## src/rtl/adpll_pkg.sv

```systemverilog
`default_nettype none
// ============================================================================
// Module   : adpll_pkg
// Brief    : Shared ADPLL types: PFD state encoding and signed error clamp.
// Revision : 1.0 - initial release
// ============================================================================
package adpll_pkg;

  typedef enum logic [1:0] {
    IDLE     = 2'd0,
    REF_LEAD = 2'd1,
    FB_LEAD  = 2'd2
  } pfd_state_t;

  localparam int unsigned ERROR_WIDTH_DEF = 8;

  // Largest magnitude of a symmetric signed code; the most negative code is excluded.
  function automatic int unsigned err_clamp(input int unsigned width);
    return (32'd1 << (width - 32'd1)) - 32'd1;
  endfunction

  localparam int unsigned ERROR_CLAMP_DEF = err_clamp(ERROR_WIDTH_DEF);

endpackage
`default_nettype wire

```

## src/rtl/pfd_edge_sync.sv

```systemverilog
`default_nettype none
// ============================================================================
// Module   : pfd_edge_sync
// Brief    : Optional 2-flop synchronizer (COUNTER_PFD_SYNC_EN) plus rise detect.
// Revision : 1.0 - initial release
// ============================================================================
module pfd_edge_sync (
  input  logic gen_clk_i,
  input  logic reset_i,
  input  logic sig_i,
  output logic rise_o
);

  logic w_sampled;
  logic r_prev;

`ifdef COUNTER_PFD_SYNC_EN
  logic [1:0] r_sync;

  always_ff @(posedge gen_clk_i or posedge reset_i) begin
    if (reset_i) begin
      r_sync <= 2'b00;
    end else begin
      r_sync <= {r_sync[0], sig_i};
    end
  end

  assign w_sampled = r_sync[1];
`else
  assign w_sampled = sig_i;
`endif

  always_ff @(posedge gen_clk_i or posedge reset_i) begin
    if (reset_i) begin
      r_prev <= 1'b0;
    end else begin
      r_prev <= w_sampled;
    end
  end

  assign rise_o = w_sampled & ~r_prev;

endmodule
`default_nettype wire

```

## src/rtl/counter_pfd.sv

```systemverilog
`default_nettype none
// ============================================================================
// Module   : counter_pfd
// Brief    : Counter-based PFD emitting one signed, saturated error pulse per
//            ref/fb edge pair. Build option: COUNTER_PFD_SYNC_EN.
// Revision : 1.0 - initial release
// ============================================================================
module counter_pfd
  import adpll_pkg::*;
#(
  parameter int ERROR_WIDTH = ERROR_WIDTH_DEF
) (
  input  logic                          gen_clk_i,
  input  logic                          reset_i,
  input  logic                          enable_i,
  input  logic                          ref_i,
  input  logic                          fb_i,
  output logic signed [ERROR_WIDTH-1:0] error_o,
  output logic                          error_valid_o,
  output logic                          sat_o
);

  localparam int CW = ERROR_WIDTH - 1;
  localparam logic [CW-1:0] c_cnt_max = CW'(err_clamp(ERROR_WIDTH));
  localparam logic [CW-1:0] c_cnt_one = CW'(1);

  logic w_ref_rise;
  logic w_fb_rise;
  logic signed [ERROR_WIDTH-1:0] w_pos;
  logic signed [ERROR_WIDTH-1:0] w_neg;

  pfd_state_t                    r_state;
  logic [CW-1:0]                 r_cnt;
  logic                          r_ovf;
  logic signed [ERROR_WIDTH-1:0] r_error;
  logic                          r_valid;
  logic                          r_sat;

  pfd_edge_sync u_ref_sync (
    .gen_clk_i (gen_clk_i),
    .reset_i   (reset_i),
    .sig_i     (ref_i),
    .rise_o    (w_ref_rise)
  );

  pfd_edge_sync u_fb_sync (
    .gen_clk_i (gen_clk_i),
    .reset_i   (reset_i),
    .sig_i     (fb_i),
    .rise_o    (w_fb_rise)
  );

  assign w_pos = {1'b0, r_cnt};
  assign w_neg = -w_pos;

  always_ff @(posedge gen_clk_i or posedge reset_i) begin
    if (reset_i) begin
      r_state <= IDLE;
      r_cnt   <= '0;
      r_ovf   <= 1'b0;
      r_error <= '0;
      r_valid <= 1'b0;
      r_sat   <= 1'b0;
    end else begin
      r_error <= '0;
      r_valid <= 1'b0;
      r_sat   <= 1'b0;
      if (!enable_i) begin
        r_state <= IDLE;
        r_cnt   <= '0;
        r_ovf   <= 1'b0;
      end else begin
        case (r_state)
          IDLE: begin
            if (w_ref_rise && w_fb_rise) begin
              r_valid <= 1'b1;
            end else if (w_ref_rise) begin
              r_state <= REF_LEAD;
              r_cnt   <= c_cnt_one;
              r_ovf   <= 1'b0;
            end else if (w_fb_rise) begin
              r_state <= FB_LEAD;
              r_cnt   <= c_cnt_one;
              r_ovf   <= 1'b0;
            end
          end
          REF_LEAD: begin
            if (w_fb_rise) begin
              r_error <= w_pos;
              r_valid <= 1'b1;
              r_sat   <= r_ovf;
              r_ovf   <= 1'b0;
              // A coincident ref edge opens the next measurement immediately.
              if (w_ref_rise) begin
                r_cnt <= c_cnt_one;
              end else begin
                r_state <= IDLE;
                r_cnt   <= '0;
              end
            end else if (r_cnt == c_cnt_max) begin
              r_ovf <= 1'b1;
            end else begin
              r_cnt <= r_cnt + c_cnt_one;
            end
          end
          FB_LEAD: begin
            if (w_ref_rise) begin
              r_error <= w_neg;
              r_valid <= 1'b1;
              r_sat   <= r_ovf;
              r_ovf   <= 1'b0;
              if (w_fb_rise) begin
                r_cnt <= c_cnt_one;
              end else begin
                r_state <= IDLE;
                r_cnt   <= '0;
              end
            end else if (r_cnt == c_cnt_max) begin
              r_ovf <= 1'b1;
            end else begin
              r_cnt <= r_cnt + c_cnt_one;
            end
          end
          default: begin
            r_state <= IDLE;
            r_cnt   <= '0;
            r_ovf   <= 1'b0;
          end
        endcase
      end
    end
  end

  assign error_o       = r_error;
  assign error_valid_o = r_valid;
  assign sat_o         = r_sat;

endmodule
`default_nettype wire

```

## config.mk

```make
export PLATFORM = asap7
export DESIGN_NAME = counter_pfd
export DESIGN_NICKNAME = d
export VERILOG_FILES = /design/src/rtl/adpll_pkg.sv /design/src/rtl/pfd_edge_sync.sv /design/src/rtl/counter_pfd.sv
export SDC_FILE = /design/constraint.sdc
export NUM_CORES = 1
export LEC_CHECK = 0
export BUFFER_PORTS_ARGS = -buffer_cell BUFx2_ASAP7_75t_R
export CAP_MARGIN = 5
export CELL_PAD_IN_SITES_DETAIL_PLACEMENT = 1
export CELL_PAD_IN_SITES_GLOBAL_PLACEMENT = 1
export CORE_UTILIZATION = 30
export CORNER = TC
export DETAILED_ROUTE_END_ITERATION = 8
export PLACE_DENSITY = 0.52
export SYNTH_ARGS = -nofsm -noshare
export SYNTH_HDL_FRONTEND = slang
export SYNTH_SLANG_ARGS = --single-unit
```

## constraint.sdc

```tcl
# times in ps, capacitances in fF
create_clock -name gen_clk_i -period 590 [get_ports gen_clk_i]
set_input_delay 29.5 -clock gen_clk_i [delete_from_list [all_inputs] [get_ports gen_clk_i]]
set_output_delay 29.5 -clock gen_clk_i [all_outputs]
set_load 2 [all_outputs]
```

# Word level (Yosys, flattened, before mapping)

Cells that the tools add are included.

Add/sub/neg operators: 2
Equal/unequal tests: 9
Multiplexer cells: 40
Bitwise operators: 4
Reductions and logical operators: 4

Operators with widths:

| kind                                                                   | number |
|---|---|
| 7-bit two-way mux                                                      | 8 |
| 7-bit one-hot mux with 3 select lines                                  | 1 |
| 1-bit two-way mux                                                      | 16 |
| 2-bit two-way mux                                                      | 8 |
| 8-bit two-way mux                                                      | 2 |
| 8-bit one-hot mux with 2 select lines                                  | 1 |
| 3-bit inequality test (second input constant)                          | 5 |
| 7-bit negation with 8-bit output                                       | 1 |
| 7-bit by 1-bit adder with 7-bit output (second input constant)         | 1 |
| 7-bit equality test (second input constant)                            | 1 |
| 1-bit one-hot mux with 3 select lines                                  | 2 |
| 2-bit one-hot mux with 3 select lines                                  | 1 |
| 6-bit AND reduction                                                    | 1 |
| 4-bit inequality test (second input constant)                          | 1 |
| 1-bit AND                                                              | 2 |
| 2-bit by 1-bit equality test with 1-bit output (second input constant) | 1 |
| 2-bit equality test (second input constant)                            | 1 |
| 2-bit logical NOT                                                      | 1 |
| 1-bit inverter                                                         | 2 |
| 1-bit one-hot mux with 2 select lines                                  | 1 |
| 2-bit AND reduction                                                    | 1 |
| 1-bit logical AND                                                      | 1 |

Flip-flop bits (word level): 22
Input bits: 5
Output and inout bits: 10
Logic and storage cells: 67

# Logic depth before layout (Yosys ltp)

Depth after elaboration: 7
Gate-level depth with buffers: 6
Gate-level depth less buffers: 4

# Cells and area by module

Synthesis repeated with hierarchy kept, for this count alone.

Cells, all modules: 141
Area total of the unflattened synthesis: 19.537 sq um

Modules (own cells, without submodules):

| module        | instances | cells an instance | area each (sq um) | seq. area each (sq um) |
|---|---|---|---|---|
| counter_pfd   | 1         | 133               | 18.312            | 7.582 |
| pfd_edge_sync | 2         | 4                 | 0.612             | 0.379 |

# Least setup slack after synthesis

OpenSTA, ideal clock, no wires.

Path type: register to register
Start: reg r_cnt[1]
End: reg r_cnt[5]
Setup time: 8.5 ps
Arrival time: 238.8 ps
Path slack: 342.6 ps
Stages on the path, launching flop included: 6
Path buffers: 1
Path through: DFFASRHQNx1 -> OR4x1 -> BUFx6f -> OR4x1 -> OA211x2 -> OA22x2

Cells in the longest elaborated chain, start to end: 5

RTL lines:

| element                                                                       | RTL line                               | text |
|---|---|---|
| start, declared                                                               | counter_pfd.sv:33                      | `logic [CW-1:0] r_cnt;` |
| start signal, assigned                                                        | counter_pfd.sv:79                      | `r_cnt <= c_cnt_one;` |
| start signal, assigned                                                        | counter_pfd.sv:83                      | `r_cnt <= c_cnt_one;` |
| start signal, assigned                                                        | counter_pfd.sv:95                      | `r_cnt <= c_cnt_one;` |
| 7-bit by 1-bit adder with 7-bit output or 7-bit equality test (tied branches) | n/a                                    |  |
| 7-bit two-way mux (*)                                                         | counter_pfd.sv:100, counter_pfd.sv:118 |  |
| 7-bit two-way mux, on equally long branches                                   | counter_pfd.sv:107, counter_pfd.sv:88  |  |
| 7-bit one-hot mux with 3 select lines (*)                                     | counter_pfd.sv:73                      | `case (r_state)` |
| 7-bit two-way mux (*)                                                         | counter_pfd.sv:68                      | `if (!enable_i) begin` |

Mark *: on every way between the ends. The rest lies on a longest branch, timed or not.
A chain may end at the register's enable or synchronous reset.

# Final worst setup path

Start: reg r_cnt[0]
End: reg r_cnt[5]

Same word-level chain as after synthesis.

==> flow_summary_export.csv <==
group,metric,value,unit
routing,vias_per_cell,5.94,
placement,io_buffer_count,14,
routing,via_count,1366,
placement,dp.final_hpwl,274,um
pwr,powerDensity,2670,nW/um^2
logic_synthesis,ys_seq_elements,22,
sta,clock.fmax,3490,MHz
die,pin_count,15,
logic_synthesis,ys_dominant_reg_cell,"DFFASRHQNx1",
worst_setup_path,crit_type,"flip-flop to flip-flop",
cts,cts.clk_slew.worst_paths,36,ps
routing,drc,0,
pwr,p_leak,15.8,nW
logic_synthesis,synth_common_cells,"22 x DFFASRHQNx1, 22 x INVx1, 12 x OA21x2, 10 x AND3x1",
worst_setup_path,start_kind,"flip-flop",
die,dieWidth,9.99,um
worst_setup_path,critical_path.max_fanout,11,
placement,post-place-ws,308,ps
cts,cts_resized,0,
sta,setup_viol,0,
logic_synthesis,synth_top_area_cell,"DFFASRHQNx1",
cts,cts-root-buf,"BUFx2",
logic_synthesis,ys_top_cells_by_area,"DFFASRHQNx1 44%, OA21x2 6.4%, INVx1 5.0%",
die,start_util,30.8,%
routing,ant_nets,0,
cts,cts_buffer_depth,2,
global_routing,grt_overflow,0,
logic_synthesis,yosysWarnings,1,
status,status,"finished clean",
sta,setup_slack,304,ps
logic_synthesis,netlist.area_leader.share,43.6,%
global_routing,grt_pass1_wl,599,um
sta,rsz0062_at_grt,"no",
logic_synthesis,async_flop_share,100,%
sta,tns,0,ps
routing,wl,362,um
sta,slew_headroom,40.4,%
global_routing,grt_pass1_vias,1279,
cells_and_area,multi_input_area,9.10,sq um
routing,drt-initial-drc-count,28,
worst_setup_path,required,636,ps
routing,route.m3.wl,176,um
die,core,62.2,sq um
logic_synthesis,syn_inst,138,
cells_and_area,area_growth_syn_to_layout,18.0,%
sta,skew,3.86,ps
routing,m4_length,19,um
cts,cts_tree,"built",
cts,clkSinkCount,22,
sta,fin_crit_sh,48.5,%
pwr,ir_worst_vdd,0.000683,V
worst_setup_path,crit_arrival,332,ps
sta,finalCriticalPeriod,286,ps
hold_path,min_path_type,"input pin to flip-flop",
routing,wire_per_inst,1.57,um
flow_run,drv_cap,0,
cells_and_area,fillerInstances,377,
cells_and_area,diodes,0,
routing,dr.pass1.iters,2,
cells_and_area,nets,179,
logic_synthesis,syn_area,19.1,sq um
die,dieArea,99.8,sq um
global_routing,grt_max_degree,23,
die,num_rows,29,
sta,hold_viol,0,
logic_synthesis,ys_seq_area_share,43.6,%
global_routing,grt_usage,4.64,%
pwr,finalPower,60.2,uW
routing,wl_m2,160,um
sta,worst_pin_slew,191,ps
worst_setup_path,crit_path_end_kind,"flip-flop",
cts,clock_latency,47,ps
cts,h-tree-depth,1,
placement,routabilityCongestion,0.516,
sta,drv_slew,0,
cells_and_area,regArea,8.34,sq um
die,die_y,9.99,um
cts,cts_buffers,3,
logic_synthesis,synth_cell_types,28,
cells_and_area,drive_gt1_share,32.0,%
logic_synthesis,synth.avg_cell_area,0.139,sq um
[state kept, by name, summed over array words and instances (netlist names)]
| signal | cells |
|---|---|
| r_cnt | 7 |
| u_ref_sync.r_prev | 1 |
| sat_o | 1 |
| u_fb_sync.r_prev | 1 |
| error_valid_o | 1 |
| r_state | 2 |
| r_ovf | 1 |
| error_o | 8 |
[worst max-delay path, cell delays in order, from the launching register on]
cell and delay (ps):
DFFASRHQNx1 99, OR4x1 78, OR4x1 46, OA211x2 36
OA22x2 25
[per-layer routing]
metal  part of all wire [%]  vias to the layer above  track usage (%)
M1                        -                      528                -
M2                       44                      791             10.9
M3                       49                       43             9.22
M4                      5.2                        4            0.904
M5                      1.7                        0             1.50
M6                        0                        0                0
M7                        0                        -                0
[cell type report]
cell class,count,share of cell area (%)
multi-input combinational,85,40.3
sequential,22,36.9
tap,58,7.49
timing repair buffer,18,5.81
inverter,22,4.26
tie,22,4.26
clock buffer,3,0.968
[report_power, final]
group | total (mW) | internal (mW) | leakage [nW] | switching (mW)
sequential | 0.0286 | 0.0267 | 3.22 | 0.00192
clock | 0.0182 | 0.00534 | 0.205 | 0.0129
combinational | 0.0134 | 0.00544 | 12.4 | 0.00795
[kinds of logic (layout without fill, tap and decap cells)]
family	Yosys count	after routing	share of synthesized area (%)
AOI/OAI and AO/OA	44	44	26.7
xor gates and xnor gates	1	1	0.838
adders and majority gates	3	3	2.06
buffers and inverters	30	43	8.68
DFF	22	22	43.6
other	1	22	0.228
and+or+nand+nor	37	37	17.9
[per-stage QoR]
| stage | instances | instance area [sq um] | utilization (%) | hold WS, ps |
|---|---|---|---|---|
| floorplan | 159 | 20.1 | - | 19.1 |
| detailed placement | 223 | 22.1 | 35.5 | 41.9 |
| global route | 230 | 22.6 | 36.3 | 15.1 |
| finish | 230 | 22.6 | 36.3 | 15.1 |
| global placement | 223 | 22.1 | 35.5 | 41.3 |
| CTS | 230 | 22.6 | 36.3 | 13.4 |
[final timing paths]
path | from | end | slack [ps] | depth (start not counted)
hold reg to reg | r_ovf$_DFFE_PP0P_ | sat_o$_DFF_PP0_ | 60 | 1
max in group asynchronous | reset_i | r_cnt[5]$_DFFE_PP0P_ | 532 | 2
min in group asynchronous | reset_i | error_valid_o$_DFF_PP0_ | 25 | 2
setup reg to reg | r_cnt[0]$_DFFE_PP0P_ | r_cnt[5]$_DFFE_PP0P_ | 304 | 4
setup / recovery | r_cnt[0]$_DFFE_PP0P_ | r_cnt[5]$_DFFE_PP0P_ | 304 | 4
hold / removal | enable_i | r_state[1]$_DFFE_PP0P_ | 15 | 2
[placed cells by master (no fill, tap or decap), types with 2 or more instances in the layout]
master	netlist	routed
AND2x2	7	7
AND3x1	10	10
AND4x1	2	2
AO21x1	4	4
AO221x1	5	5
AOI21x1	5	5
BUFx2	4	21
DFFASRHQNx1	22	22
INVx1	22	22
MAJx2	3	3
NAND2x1	4	4
NOR2x1	2	2
OA211x2	7	7
OA21x2	12	12
OAI21x1	6	6
OAI22x1	2	2
OR2x4	2	2
OR3x1	5	5
OR4x1	3	3
TIEHIx1	1	22
[repair_timing]
action | in CTS | in global routing
setup endpoints to repair | 0 | 0
hold endpoints to repair | 2 | 0
setup buffers | 0 | 0
hold buffers | 4 | 0
Note: power is estimated with default switching activity, not from simulation.
